--- src/rtl/debug_display_mux_if.sv ---
// Signal bundle between the debug display mux (slave) and the logic that
// feeds probes and buttons into it and consumes the display lines (master).
interface debug_display_mux_if #(
    parameter int NUM_CH = 4,
    parameter int DATA_W = 16,
    parameter int PC_W   = 8
);
    localparam int N_DIG = PC_W / 4 + DATA_W / 4;
    localparam int CS_W  = $clog2(NUM_CH);

    logic [PC_W-1:0]          pc_in;
    logic [NUM_CH*DATA_W-1:0] ch_data;
    logic                     ch_step;
    logic                     freeze;
    logic [6:0]               seg;
    logic [N_DIG-1:0]         digit_en;
    logic [CS_W-1:0]          ch_sel;
    logic [DATA_W-1:0]        show_value;
    logic [PC_W-1:0]          show_pc;
    logic                     frozen;

    modport master (
        output pc_in, ch_data, ch_step, freeze,
        input  seg, digit_en, ch_sel, show_value, show_pc, frozen
    );

    modport slave (
        input  pc_in, ch_data, ch_step, freeze,
        output seg, digit_en, ch_sel, show_value, show_pc, frozen
    );
endinterface

--- src/rtl/debug_display_mux.sv ---
// Multiplexed 7-segment debug display: shows an aligned PC and a selectable
// probe channel, with debounced channel-step and freeze (snapshot) controls.
module debug_display_mux #(
    parameter int NUM_CH       = 4,
    parameter int DATA_W       = 16,
    parameter int PC_W         = 8,
    parameter int ALIGN_DEPTH  = 4,
    parameter int DEBOUNCE_CYC = 16,
    parameter int SCAN_DIV     = 1024
) (
    input logic                clock,
    input logic                reset,
    debug_display_mux_if.slave bus
);
    localparam int N_DIG = PC_W / 4 + DATA_W / 4;
    localparam int CS_W  = $clog2(NUM_CH);
    localparam int DB_W  = $clog2(DEBOUNCE_CYC + 1);
    localparam int PS_W  = $clog2(SCAN_DIV);
    localparam int DI_W  = $clog2(N_DIG);
    localparam logic [DB_W-1:0] DB_LAST = DB_W'(DEBOUNCE_CYC - 1);
    localparam logic [PS_W-1:0] PS_LAST = PS_W'(SCAN_DIV - 1);
    localparam logic [DI_W-1:0] DI_LAST = DI_W'(N_DIG - 1);
    localparam logic [CS_W-1:0] CS_LAST = CS_W'(NUM_CH - 1);

    function automatic logic [6:0] seg_decode(input logic [3:0] nib);
        logic [6:0] lit;
        case (nib)
            4'h0:    lit = 7'h3F;
            4'h1:    lit = 7'h06;
            4'h2:    lit = 7'h5B;
            4'h3:    lit = 7'h4F;
            4'h4:    lit = 7'h66;
            4'h5:    lit = 7'h6D;
            4'h6:    lit = 7'h7D;
            4'h7:    lit = 7'h07;
            4'h8:    lit = 7'h7F;
            4'h9:    lit = 7'h6F;
            4'hA:    lit = 7'h77;
            4'hB:    lit = 7'h7C;
            4'hC:    lit = 7'h39;
            4'hD:    lit = 7'h5E;
            4'hE:    lit = 7'h79;
            4'hF:    lit = 7'h71;
            default: lit = 7'h00;
        endcase
        return ~lit;
    endfunction

    logic [PC_W-1:0]   pc_pipe_q [ALIGN_DEPTH];
    logic [PC_W-1:0]   pc_pipe_d [ALIGN_DEPTH];
    logic [DATA_W-1:0] ch0_pipe_q [ALIGN_DEPTH];
    logic [DATA_W-1:0] ch0_pipe_d [ALIGN_DEPTH];
    logic [DATA_W-1:0] chx_q [NUM_CH-1];
    logic [DATA_W-1:0] chx_d [NUM_CH-1];
    logic [DATA_W-1:0] ch_al_s [NUM_CH];
    logic [PC_W-1:0]   pc_al_s;

    // Index 0 is ch_step, index 1 is freeze; acc_q[1] is the frozen state.
    logic [1:0]        sync1_q, sync1_d, sync2_q, sync2_d, acc_q, acc_d;
    logic [DB_W-1:0]   cnt_q [2];
    logic [DB_W-1:0]   cnt_d [2];
    logic              step_rise_s, frz_rise_s;

    logic [CS_W-1:0]   ch_sel_q, ch_sel_d;
    logic [PC_W-1:0]   snap_pc_q, snap_pc_d, show_pc_q, show_pc_d;
    logic [DATA_W-1:0] snap_val_q, snap_val_d, show_value_q, show_value_d;
    logic [PS_W-1:0]   psc_q, psc_d;
    logic [DI_W-1:0]   dig_idx_q, dig_idx_d;
    logic [N_DIG*4-1:0] disp_s;
    logic [3:0]        nib_s;
    logic [6:0]        seg_q, seg_d;
    logic [N_DIG-1:0]  digit_en_q, digit_en_d;

    assign pc_al_s = pc_pipe_q[ALIGN_DEPTH-1];
    assign disp_s  = {show_value_q, show_pc_q};
    assign nib_s   = disp_s[{dig_idx_q, 2'b00} +: 4];

    // Aligned view of every channel: channel 0 matches the PC latency.
    always_comb begin
        ch_al_s[0] = ch0_pipe_q[ALIGN_DEPTH-1];
        for (int k = 1; k < NUM_CH; k++) begin
            ch_al_s[k] = chx_q[k-1];
        end
    end

    // Next-state logic for alignment, debounce, selection, snapshot and scan.
    always_comb begin
        pc_pipe_d[0]  = bus.pc_in;
        ch0_pipe_d[0] = bus.ch_data[DATA_W-1:0];
        for (int i = 1; i < ALIGN_DEPTH; i++) begin
            pc_pipe_d[i]  = pc_pipe_q[i-1];
            ch0_pipe_d[i] = ch0_pipe_q[i-1];
        end
        for (int k = 1; k < NUM_CH; k++) begin
            chx_d[k-1] = bus.ch_data[k*DATA_W +: DATA_W];
        end

        sync1_d = {bus.freeze, bus.ch_step};
        sync2_d = sync1_q;
        for (int b = 0; b < 2; b++) begin
            acc_d[b] = acc_q[b];
            cnt_d[b] = {DB_W{1'b0}};
            if (sync2_q[b] != acc_q[b]) begin
                if (cnt_q[b] == DB_LAST) begin
                    acc_d[b] = sync2_q[b];
                end else begin
                    cnt_d[b] = cnt_q[b] + DB_W'(1);
                end
            end else begin
                cnt_d[b] = {DB_W{1'b0}};
            end
        end
        step_rise_s = acc_d[0] & ~acc_q[0];
        frz_rise_s  = acc_d[1] & ~acc_q[1];

        // A freeze accepted in the same cycle as a step suppresses the step.
        ch_sel_d = ch_sel_q;
        if (step_rise_s && !frz_rise_s && !acc_q[1]) begin
            if (ch_sel_q == CS_LAST) begin
                ch_sel_d = {CS_W{1'b0}};
            end else begin
                ch_sel_d = ch_sel_q + CS_W'(1);
            end
        end else begin
            ch_sel_d = ch_sel_q;
        end

        snap_pc_d  = snap_pc_q;
        snap_val_d = snap_val_q;
        if (frz_rise_s) begin
            snap_pc_d  = pc_al_s;
            snap_val_d = ch_al_s[ch_sel_q];
        end else begin
            snap_pc_d  = snap_pc_q;
            snap_val_d = snap_val_q;
        end

        if (acc_q[1]) begin
            show_pc_d    = snap_pc_q;
            show_value_d = snap_val_q;
        end else begin
            show_pc_d    = pc_al_s;
            show_value_d = ch_al_s[ch_sel_q];
        end

        psc_d     = psc_q + PS_W'(1);
        dig_idx_d = dig_idx_q;
        if (psc_q == PS_LAST) begin
            psc_d = {PS_W{1'b0}};
            if (dig_idx_q == DI_LAST) begin
                dig_idx_d = {DI_W{1'b0}};
            end else begin
                dig_idx_d = dig_idx_q + DI_W'(1);
            end
        end else begin
            dig_idx_d = dig_idx_q;
        end

        seg_d      = seg_decode(nib_s);
        digit_en_d = ~({{(N_DIG-1){1'b0}}, 1'b1} << dig_idx_q);
    end

    // State registers; reset clears all state and blanks the display.
    always_ff @(posedge clock) begin
        if (!reset) begin
            pc_pipe_q    <= '{default: {PC_W{1'b0}}};
            ch0_pipe_q   <= '{default: {DATA_W{1'b0}}};
            chx_q        <= '{default: {DATA_W{1'b0}}};
            sync1_q      <= 2'b00;
            sync2_q      <= 2'b00;
            acc_q        <= 2'b00;
            cnt_q        <= '{default: {DB_W{1'b0}}};
            ch_sel_q     <= {CS_W{1'b0}};
            snap_pc_q    <= {PC_W{1'b0}};
            snap_val_q   <= {DATA_W{1'b0}};
            show_pc_q    <= {PC_W{1'b0}};
            show_value_q <= {DATA_W{1'b0}};
            psc_q        <= {PS_W{1'b0}};
            dig_idx_q    <= {DI_W{1'b0}};
            seg_q        <= 7'h7F;
            digit_en_q   <= {N_DIG{1'b1}};
        end else begin
            pc_pipe_q    <= pc_pipe_d;
            ch0_pipe_q   <= ch0_pipe_d;
            chx_q        <= chx_d;
            sync1_q      <= sync1_d;
            sync2_q      <= sync2_d;
            acc_q        <= acc_d;
            cnt_q        <= cnt_d;
            ch_sel_q     <= ch_sel_d;
            snap_pc_q    <= snap_pc_d;
            snap_val_q   <= snap_val_d;
            show_pc_q    <= show_pc_d;
            show_value_q <= show_value_d;
            psc_q        <= psc_d;
            dig_idx_q    <= dig_idx_d;
            seg_q        <= seg_d;
            digit_en_q   <= digit_en_d;
        end
    end

    assign bus.seg        = seg_q;
    assign bus.digit_en   = digit_en_q;
    assign bus.ch_sel     = ch_sel_q;
    assign bus.show_value = show_value_q;
    assign bus.show_pc    = show_pc_q;
    assign bus.frozen     = acc_q[1];
endmodule

--- src/flat_wrapper.sv ---
// flat-port wrapper written by rule: the top's interface ports become plain ports
module debug_display_mux_flat 
#(
    parameter int NUM_CH       = 4,
    parameter int DATA_W       = 16,
    parameter int PC_W         = 8,
    parameter int ALIGN_DEPTH  = 4,
    parameter int DEBOUNCE_CYC = 16,
    parameter int SCAN_DIV     = 1024
)
  (clock, reset, bus_pc_in, bus_ch_data, bus_ch_step, bus_freeze, bus_seg, bus_digit_en, bus_ch_sel, bus_show_value, bus_show_pc, bus_frozen);
  debug_display_mux_if #(.NUM_CH(NUM_CH), .DATA_W(DATA_W), .PC_W(PC_W)) bus_i ();
  input logic clock;
  input logic reset;
  input wire logic [$bits(bus_i.pc_in)-1:0] bus_pc_in;
  input wire logic [$bits(bus_i.ch_data)-1:0] bus_ch_data;
  input wire logic [$bits(bus_i.ch_step)-1:0] bus_ch_step;
  input wire logic [$bits(bus_i.freeze)-1:0] bus_freeze;
  output wire logic [$bits(bus_i.seg)-1:0] bus_seg;
  output wire logic [$bits(bus_i.digit_en)-1:0] bus_digit_en;
  output wire logic [$bits(bus_i.ch_sel)-1:0] bus_ch_sel;
  output wire logic [$bits(bus_i.show_value)-1:0] bus_show_value;
  output wire logic [$bits(bus_i.show_pc)-1:0] bus_show_pc;
  output wire logic [$bits(bus_i.frozen)-1:0] bus_frozen;
  assign bus_i.pc_in = bus_pc_in;
  assign bus_i.ch_data = bus_ch_data;
  assign bus_i.ch_step = bus_ch_step;
  assign bus_i.freeze = bus_freeze;
  assign bus_seg = bus_i.seg;
  assign bus_digit_en = bus_i.digit_en;
  assign bus_ch_sel = bus_i.ch_sel;
  assign bus_show_value = bus_i.show_value;
  assign bus_show_pc = bus_i.show_pc;
  assign bus_frozen = bus_i.frozen;
  debug_display_mux #(.NUM_CH(NUM_CH), .DATA_W(DATA_W), .PC_W(PC_W), .ALIGN_DEPTH(ALIGN_DEPTH), .DEBOUNCE_CYC(DEBOUNCE_CYC), .SCAN_DIV(SCAN_DIV)) u_core (.clock(clock), .reset(reset), .bus(bus_i));
endmodule
--- config.mk ---
export PLATFORM = asap7
export DESIGN_NAME = debug_display_mux_flat
export DESIGN_NICKNAME = d
export VERILOG_FILES = /design/src/rtl/debug_display_mux_if.sv /design/src/rtl/debug_display_mux.sv /design/src/flat_wrapper.sv
export SDC_FILE = /design/constraint.sdc
export NUM_CORES = 1
export LEC_CHECK = 0
export ABC_AREA = 1
export BUFFER_PORTS_ARGS = -buffer_cell BUFx4_ASAP7_75t_R
export CORE_ASPECT_RATIO = 0.9
export CORE_MARGIN = 2.5
export CORE_UTILIZATION = 58
export CORNER = WC
export CTS_CLUSTER_SIZE = 14
export DETAILED_ROUTE_END_ITERATION = 6
export GPL_TIMING_DRIVEN = 1
export MAX_ROUTING_LAYER = M5
export PLACE_DENSITY_LB_ADDON = 0.15
export RECOVER_POWER = 50
export SLEW_MARGIN = 20
export SYNTH_ARGS = -nofsm -noshare
export SYNTH_HDL_FRONTEND = slang
export SYNTH_SLANG_ARGS = --single-unit
--- constraint.sdc ---
# times in ps, capacitances in fF
create_clock -name clock -period 530 [get_ports clock]
set_input_delay 0 -clock clock [delete_from_list [all_inputs] [get_ports clock]]
set_output_delay 0 -clock clock [all_outputs]
set_load 2 [all_outputs]
---- After elaboration in Yosys (flattened, before gate mapping) ----
Memories as Yosys holds them, arrays and structs flattened.
Cells that the tools add are included.
W data, S select, Z words.
storage, ports and cells
  flip-flop bits (word level) ............. 236
  ROM bits ................................ 112
  input port bits ......................... 76
  output and inout bits ................... 40
  logic and storage cells ................. 69
  memories kept ........................... 1
operators by class
  add/sub/neg operators ................... 5
  magnitude comparators ................... 1
  eq/ne operators ......................... 7
  shift operators ......................... 2
  multiplexer cells ....................... 11
  bitwise operators ....................... 10
  reduce and logical (&&, ||, !) cells .... 7
memory list
  name              depth  bits a word  read ports  clocked after Yosys merged registers in  wr ports  line                     text
  (name not given)  16     7            1           0                                        0         debug_display_mux.sv:27  case (nib)
operator list
  operator                 number
  $mux W16                 3
  $bmux W16 S2             1
  $shiftx A24 B6 Y4        1
  $add A10 B1 Y10 const B  1
  $add A5 B1 Y5 const B    2
  $eq A10 B10 Y1 const B   1
  $eq A5 B4 Y1 const B     2
  $mux W8                  1
  $not A7 Y7               1
  $not A6 Y6               1
  $reduce_or A3 Y1         2
  $shl A1 B3 Y6 const A    1
  $not A1 Y1               5
  $mux W1                  4
  $add A3 B1 Y3 const B    1
  $eq A3 B3 Y1 const B     1
  $ge A3 B3 Y1 const B     1
  $mux W3                  1
  $not A2 Y3               1
  $add A2 B1 Y2 const B    1
  $and A1 B1 Y1            2
  $eq A2 B2 Y1 const B     1
  $logic_and A1 B1 Y1      2
  $logic_not A1 Y1         2
  other kinds (3)          4

---- Logic depth before layout (Yosys ltp) ----
Gate-level depths: netlist of the first run.
  word-level depth ........................ 7
  gate-level depth with buffers ........... 11
  depth with buffers taken out ............ 10

---- Worst setup path after synthesis of the first run ----
No wires, ideal clock.
  path type ............................... register -> register
  start ................................... reg u_core.dig_idx_q[0]
  end ..................................... reg u_core.seg_q[0], in the netlist u_core.bus.seg[0]
  library setup time ...................... 30.0 ps
  arrival time ............................ 405.0 ps
  data required time ...................... 500.0 ps
  path slack .............................. 95.0 ps
  stages on the path, launching flop included .. 12
  path buffers ............................ 2
  period minus slack after synthesis ...... 435.0 ps
  cell sequence ........................... DFFHQNx1 > BUFx12f > INVx11 > BUFx12f > NOR2x2 > OAI21x1 > NAND2x1 > AOI21x1 > NAND2x1 > AOI21x1 > OAI21x1 > NAND2x2
on the way
  cells in the longest elaborated chain, start to end .. 3
ends and longest elaborated chain
  item                    line                      text
  start, declared         debug_display_mux.sv:68   logic [DI_W-1:0] dig_idx_q, dig_idx_d;
  start signal, assigned  debug_display_mux.sv:179  dig_idx_q <= {DI_W{1'b0}};
  start signal, assigned  debug_display_mux.sv:196  dig_idx_q <= dig_idx_d;
  $shiftx A24 B6 Y4       debug_display_mux.sv:76   assign nib_s = disp_s[{dig_idx_q, 2'b00} +: 4];
  $mem_v2 Z16 W7          --
  $not A7 Y7              debug_display_mux.sv:46   return ~lit;
  end signal, assigned    debug_display_mux.sv:197  seg_q <= seg_d;
  end, declared           debug_display_mux.sv:71   logic [6:0] seg_q, seg_d;
No other way between the ends.
A chain may end at the register's enable or synchronous reset.

---- Worst setup path after layout of the first run ----
  start ................................... reg u_core.dig_idx_q[1]
  end ..................................... reg u_core.seg_q[0], in the netlist u_core.bus.seg[0]
The elaborated chain is that of the path after synthesis.

==> flow_metrics.tcl, run 1 <==
set metrics [dict create \
    power_per_cell_area_nw_per_um2 4930 \
    clock_latency_reported_for_the_late_side_of_the_worst_skew_pair_ps 146 \
    layout-drive-gt1-share_pct 50.0 \
    fp-row-count 51 \
    vias_per_cell 6.35 \
    slew_headroom_pct -17.4 \
    synthesis.nets 940 \
    number_of_warnings_reported_in_the_yosys_synthesis_log 1 \
    instances_no_fill 1469 \
    seq_power_share_pct 51.0 \
    r2r.worst_path.cells 10 \
    post-route-min-period_ps 502 \
    comb_power_share_pct 9.6 \
    internal-power_mw 0.662 \
    post_drt_wl_per_cell_um 2.12 \
    grt_first_pass_wirelength_um 3980 \
    cts-buffers-inserted 27 \
    coreArea_um2 213 \
    inserted_diodes 0 \
    design_area_um2 172 \
    arrival_time_reported_for_the_critical_path_endpoint_ps 622 \
    path_class "flop to flop" \
    fp.dieArea_um2 389 \
    ctsHtreeMaxLevel 1 \
    endpoint_kind "flop" \
    detailedRoute.firstIterationViolations 177 \
    skew_ps 16.2 \
    place_congestion 0.573 \
    synthTopCellsByArea "DFFHQNx1 (55%), NOR2x1 (7.5%), AO21x1 (7.4%), AND2x2 (6.8%), AOI21x1 (5.7%)" \
    synthDominantCellAreaShare_pct 54.7 \
    remaining_routing_drc_violations 0 \
    number_of_global_route_vias_before_repair 8122 \
    cts_buffer_depth 3 \
    holdPathStages 6 \
    cpLargestDelayFamily "simple AND/OR/NAND/NOR gates" \
    final.period_utilization_pct 94.8 \
    first_pass_detailed_route_iteration_total 4 \
    cpMaxStageDelayCell "DFFHQNx1" \
    post_synthesis_async_set_or_reset_flop_share_pct 0 \
    setup.worst_path.start "u_core.dig_idx_q[1]$_SDFFE_PN0P_" \
    final_max_slew_viol_count 64 \
    final_hold_slack_ps 9.29 \
    worst_path_largest_cell_delay_ps 137 \
    wl_m2_um 1050 \
    yosys.cell_types.count 33 \
    unrepaired_setup_endpoints_after_global_routing "no" \
    routed-wl-m3_um 1630 \
    most_frequent_standard_cell_in_the_layout_excluding_fill_and_tap_cells "BUFx2" \
    initial_core_util_pct 59.2 \
    routed_wl_um 3110 \
    ctsRootBufferMaster "BUFx4" \
    source_of_the_worst_register_to_register_timing_path "u_core.dig_idx_q[1]$_SDFFE_PN0P_" \
    power.net_switching_mw 0.181 \
    finalCoreUtilization_pct 80.7 \
    cp.buffers_inverters 2 \
    status "complete, but fails checks" \
    num_vias 9328 \
    post_synth_top_area_cell "DFFHQNx1" \
    layout.filler_cells 751 \
    timing.final.ws_setup_ps 27.7 \
    synth_area_per_cell_um2 0.146 \
    detailed_place.area_um2 138 \
    largest_net_degree_at_the_start_of_global_routing 64 \
    holdPathEnd "u_core.ch_al_s[25]$_SDFF_PN0_" \
    clockPowerShare_pct 39.5 \
    worst_path_cell_chain "INVx6 > NOR2x2 > NAND2x1 > INVx1 > NOR2x1 > AOI21x1 > NAND2x1 > AOI21x1 > OAI21x1 > NAND2x2" \
    synth.ff_latch_count 236 \
    synth_sequential_area_ratio_pct 54.7 \
    ant_nets 0 \
    finalSetupViolCount 0 \
    failed_checks "slew limit" \
    cts.reportedPaths.clkPinSlew_ps 23 \
    power.static_leakage_nw 2270 \
    hold_start "bus_ch_data[41]" \
    hpwlAfterDp_um 1590 \
    buffer_ports.inserted 115 \
    finalHoldViolCount 0 \
    layout_common_cells "BUFx2 (390), DFFHQNx1 (234), BUFx4 (118)" \
    die_x_um 20.5 \
    synth_flop_cell "DFFHQNx1" \
    fin_tns_setup_ps 0 \
    synth_cells 864 \
    wl_m4_um 304 \
    floorplan.io_pins 116 \
    synthesis.area_um2 126 \
    post-place-cells 1048 \
    worstHoldPathType "input pin to flop" \
    power_mw 0.845 \
    critical_path_peak_fanout 8 \
    final_nets 1422 \
    post-place-ws_ps 27.4 \
    cts_sinks 236 \
    worst_r2r_endpoint "u_core.bus.seg[0]$_SDFF_PN1_" \
    setup.reg_to_reg.worst_slack_ps 28 \
    fmax_mhz 1990 \
    global_route.overflow_total 0 \
    die_h_um 19.0 \
    tritoncts "done" \
    groute.usage.overall_pct 9.80 \
    syn2layout_area_growth_pct 36.4 \
    sw_frac_of_total_pct 21.4 \
    cp_data_required_time_ps 650 \
    tightestPinTransition_ps 376 \
    drv_cap 0 \
    worstSetupStartpointType "flop" \
    max-vdd-ir-drop_mv 2.47 \
]
[area by class of cell]
type	instances	area [um^2]	share of cell area [%]
inverter	78	3.70	2.16
multi-input combinational	501	48.9	28.5
timing repair buffer	502	40.0	23.3
sequential	236	68.8	40.1
tap	102	2.97	1.73
clock buffer	48	6.91	4.03
clock inverter	2	0.190	0.110
[power groups by stage]
stage                     logic (mW)  clock network, mW  registers [mW]
after floorplan               0.0262                  0           0.443
after global placement        0.0407                  0           0.444
after detailed placement      0.0413                  0           0.444
after CTS                     0.0625              0.329           0.430
after global routing          0.0834              0.347           0.431
final                         0.0808              0.333           0.431
[sequential cells by signal, indices dropped and copies added (netlist names), 10 cells and up]
name / cells
u_core.cnt_q: 10
u_core.ch0_pipe_q: 16
u_core.bus.show_value: 16
u_core.pc_pipe_d: 24
u_core.ch0_pipe_d: 48
u_core.snap_val_q: 16
u_core.ch_al_s: 48
u_core.psc_q: 10
[cells by family after synthesis]
family	synth area share, %
AND/OR/NAND/NOR	20.8
flip-flops	54.7
AO/OA/AOI/OAI	17.6
buffers and inverters	6.42
XOR/XNOR	0.510
[how the worst max path moves through the flow]
stage	end	slack [ps]	cells past startpoint
global route	bus_frozen	5	4
detailed placement	u_core.bus.seg[0]$_SDFF_PN1_	27	10
CTS	bus_frozen	0.8	4
floorplan	u_core.bus.seg[0]$_SDFF_PN1_	95	11
global placement	u_core.bus.seg[0]$_SDFF_PN1_	42	10
finish	u_core.bus.seg[0]$_SDFF_PN1_	28	10
[per-layer routing]
layer | global-route usage (%) | share of wire (%)
M5 | 1.88 | 3.9
M4 | 2.82 | 9.8
M6 | - | 0
M7 | - | 0
M3 | 16.0 | 52
M2 | 15.7 | 34
[synth_stat cells (2+ instances only)]
| cell type | number |
|---|---|
| OAI21x1 | 17 |
| OR4x1 | 3 |
| NOR2x1 | 108 |
| OR3x1 | 8 |
| OA21x2 | 7 |
| NAND3x1 | 5 |
| NAND2x2 | 4 |
| BUFx3 | 2 |
| AND2x2 | 98 |
| AO21x1 | 107 |
| NAND2x1 | 38 |
| INVx2 | 3 |
| AOI22x1 | 17 |
| AND3x1 | 9 |
| NOR3x1 | 3 |
| BUFx12f | 3 |
| AOI21x1 | 61 |
| BUFx2 | 40 |
| XOR2x2 | 4 |
| BUFx6f | 2 |
| NOR2x2 | 6 |
| DFFHQNx1 | 236 |
| INVx1 | 73 |
[tightest hold or removal path, stage by stage]
cell    delay (ps)
BUFx2           24
BUFx2           28
BUFx4           37
BUFx2           28
AND2x2          28
BUFx2           27
[timing repair]
item                                   CTS  global route
setup buffers                            0             0
hold buffers                           222           149
resized for setup                        0             2
endpoints found under the hold margin   83            83
setup endpoints to repair                0             1
No activity file was read; power rests on OpenSTA's default activity.
==> run 2: changes to the inputs <==
- MAX_ROUTING_LAYER: M5 -> default
==> flow_metrics.tcl, run 2 (synthesis gave the netlist of run 1 again) <==
set metrics [dict create \
    status "finished, final reports clean" \
    worstSetupStartpointType "flop" \
    grt_first_pass_wirelength_um 4030 \
    max-vdd-ir-drop_mv 2.05 \
    power_per_cell_area_nw_per_um2 4850 \
    tritoncts "done" \
    critical_path_peak_fanout 8 \
    instances_no_fill 1469 \
    source_of_the_worst_register_to_register_timing_path "u_core.dig_idx_q[1]$_SDFFE_PN0P_" \
    routed_wl_um 3270 \
    global_route.overflow_total 0 \
    cp_data_required_time_ps 654 \
    fp-row-count 51 \
    setup.reg_to_reg.worst_slack_ps 22 \
    num_vias 9476 \
    holdPathStages 7 \
    fin_tns_setup_ps 0 \
    first_pass_detailed_route_iteration_total 4 \
    tightestPinTransition_ps 304 \
    r2r.worst_path.cells 10 \
    vias_per_cell 6.45 \
    syn2layout_area_growth_pct 36.3 \
    fp.dieArea_um2 389 \
    post-place-cells 1048 \
    worstHoldPathType "input pin to flop" \
    coreArea_um2 213 \
    layout-drive-gt1-share_pct 50.0 \
    cts-buffers-inserted 28 \
    initial_core_util_pct 59.2 \
    place_congestion 0.542 \
    power.static_leakage_nw 2270 \
    ant_nets 0 \
    hpwlAfterDp_um 1590 \
    largest_net_degree_at_the_start_of_global_routing 64 \
    slew_headroom_pct 4.99 \
    floorplan.io_pins 116 \
    finalHoldViolCount 0 \
    ctsRootBufferMaster "BUFx4" \
    final_max_slew_viol_count 0 \
    drv_cap 0 \
    hold_start "bus_pc_in[5]" \
    final.period_utilization_pct 95.8 \
    layout_common_cells "BUFx2 (397), DFFHQNx1 (234), BUFx4 (118)" \
    die_x_um 20.5 \
    postCtsSetupRepairBufs 0 \
    clock_latency_reported_for_the_late_side_of_the_worst_skew_pair_ps 151 \
    unrepaired_setup_endpoints_after_global_routing "no" \
    remaining_routing_drc_violations 0 \
    inserted_diodes 0 \
    endpoint_kind "flop" \
    number_of_global_route_vias_before_repair 8182 \
    detailedRoute.firstIterationViolations 189 \
    power_mw 0.831 \
    finalSetupViolCount 0 \
    design_area_um2 171 \
    most_frequent_standard_cell_in_the_layout_excluding_fill_and_tap_cells "BUFx2" \
    skew_ps 16.2 \
    detailed_place.area_um2 138 \
    final_nets 1425 \
    post-route-min-period_ps 508 \
    worst_r2r_endpoint "u_core.bus.seg[0]$_SDFF_PN1_" \
    holdPathEnd "u_core.pc_pipe_d[21]$_SDFF_PN0_" \
    fmax_mhz 1970 \
    path_class "flop to flop" \
    post_drt_wl_per_cell_um 2.22 \
    arrival_time_reported_for_the_critical_path_endpoint_ps 632 \
    die_h_um 19.0 \
    ctsHtreeMaxLevel 1 \
    cts_sinks 236 \
    buffer_ports.inserted 115 \
    finalCoreUtilization_pct 80.6 \
    cts.reportedPaths.clkPinSlew_ps 25 \
    cts_buffer_depth 3 \
    groute.usage.overall_pct 7.68 \
]
[run 2: worst max path at each step]
stage                                          start                            to  cells after the start
CTS                       u_core.acc_q[1]$_SDFF_PN0_                    bus_frozen                      4
detailed placement  u_core.dig_idx_q[1]$_SDFFE_PN0P_  u_core.bus.seg[0]$_SDFF_PN1_                     10
floorplan           u_core.dig_idx_q[0]$_SDFFE_PN0P_  u_core.bus.seg[0]$_SDFF_PN1_                     11
global placement    u_core.dig_idx_q[1]$_SDFFE_PN0P_  u_core.bus.seg[0]$_SDFF_PN1_                     10
global route        u_core.dig_idx_q[1]$_SDFFE_PN0P_  u_core.bus.seg[0]$_SDFF_PN1_                     10
finish              u_core.dig_idx_q[1]$_SDFFE_PN0P_  u_core.bus.seg[0]$_SDFF_PN1_                     10
[run 2: report_power, final]
group / internal, mW / total (mW) / switching (mW)
registers: 0.425 / 0.431 / 0.00561
logic: 0.0505 / 0.0816 / 0.0296
clock network: 0.171 / 0.319 / 0.147
total: 0.647 / 0.831 / 0.182
[run 2: per-layer routing]
layer,up-vias,part of all wire (%),routed length (um),global-route usage [%]
M7,-,0,0,0
M6,0,0,0,0
M5,0,4.4,144,2.23
M4,111,10,336,2.82
M3,644,53,1720,16.3
M2,5003,33,1070,15.8
M1,3718,-,-,-
[run 2: cell type report]
type                            instances  area (um^2)
Inverter                               78         3.70
Clock buffer                           46         6.34
Tap cell                              102         2.97
Clock inverter                          2        0.423
Timing Repair Buffer                  504         40.2
Sequential cell                       236         68.8
Multi-Input combinational cell        501         48.9
Fill cell                             729         41.2
[run 2: what timing repair did]
action                     in CTS  in global routing
hold endpoints to repair       83                 83
setup endpoints to repair       0                  1
gates resized for setup         0                  2
hold buffers                  222                151
[run 2: stage by stage]
stage,hold WS [ps],worst slack [ps]
global placement,47.8,41.9
CTS,-52.3,0.229
floorplan,9.63,95.0
finish,23.9,22.1
detailed placement,47.9,27.8
global route,15.5,5.17
[run 2: worst max-delay path, cell delays in order (launching register included)]
cell and delay [ps]:
DFFHQNx1 138, INVx6 46, NOR2x2 34, NAND2x1 26
INVx1 20, NOR2x1 19, AOI21x1 68, NAND2x1 38
AOI21x1 35, OAI21x1 34, NAND2x2 24
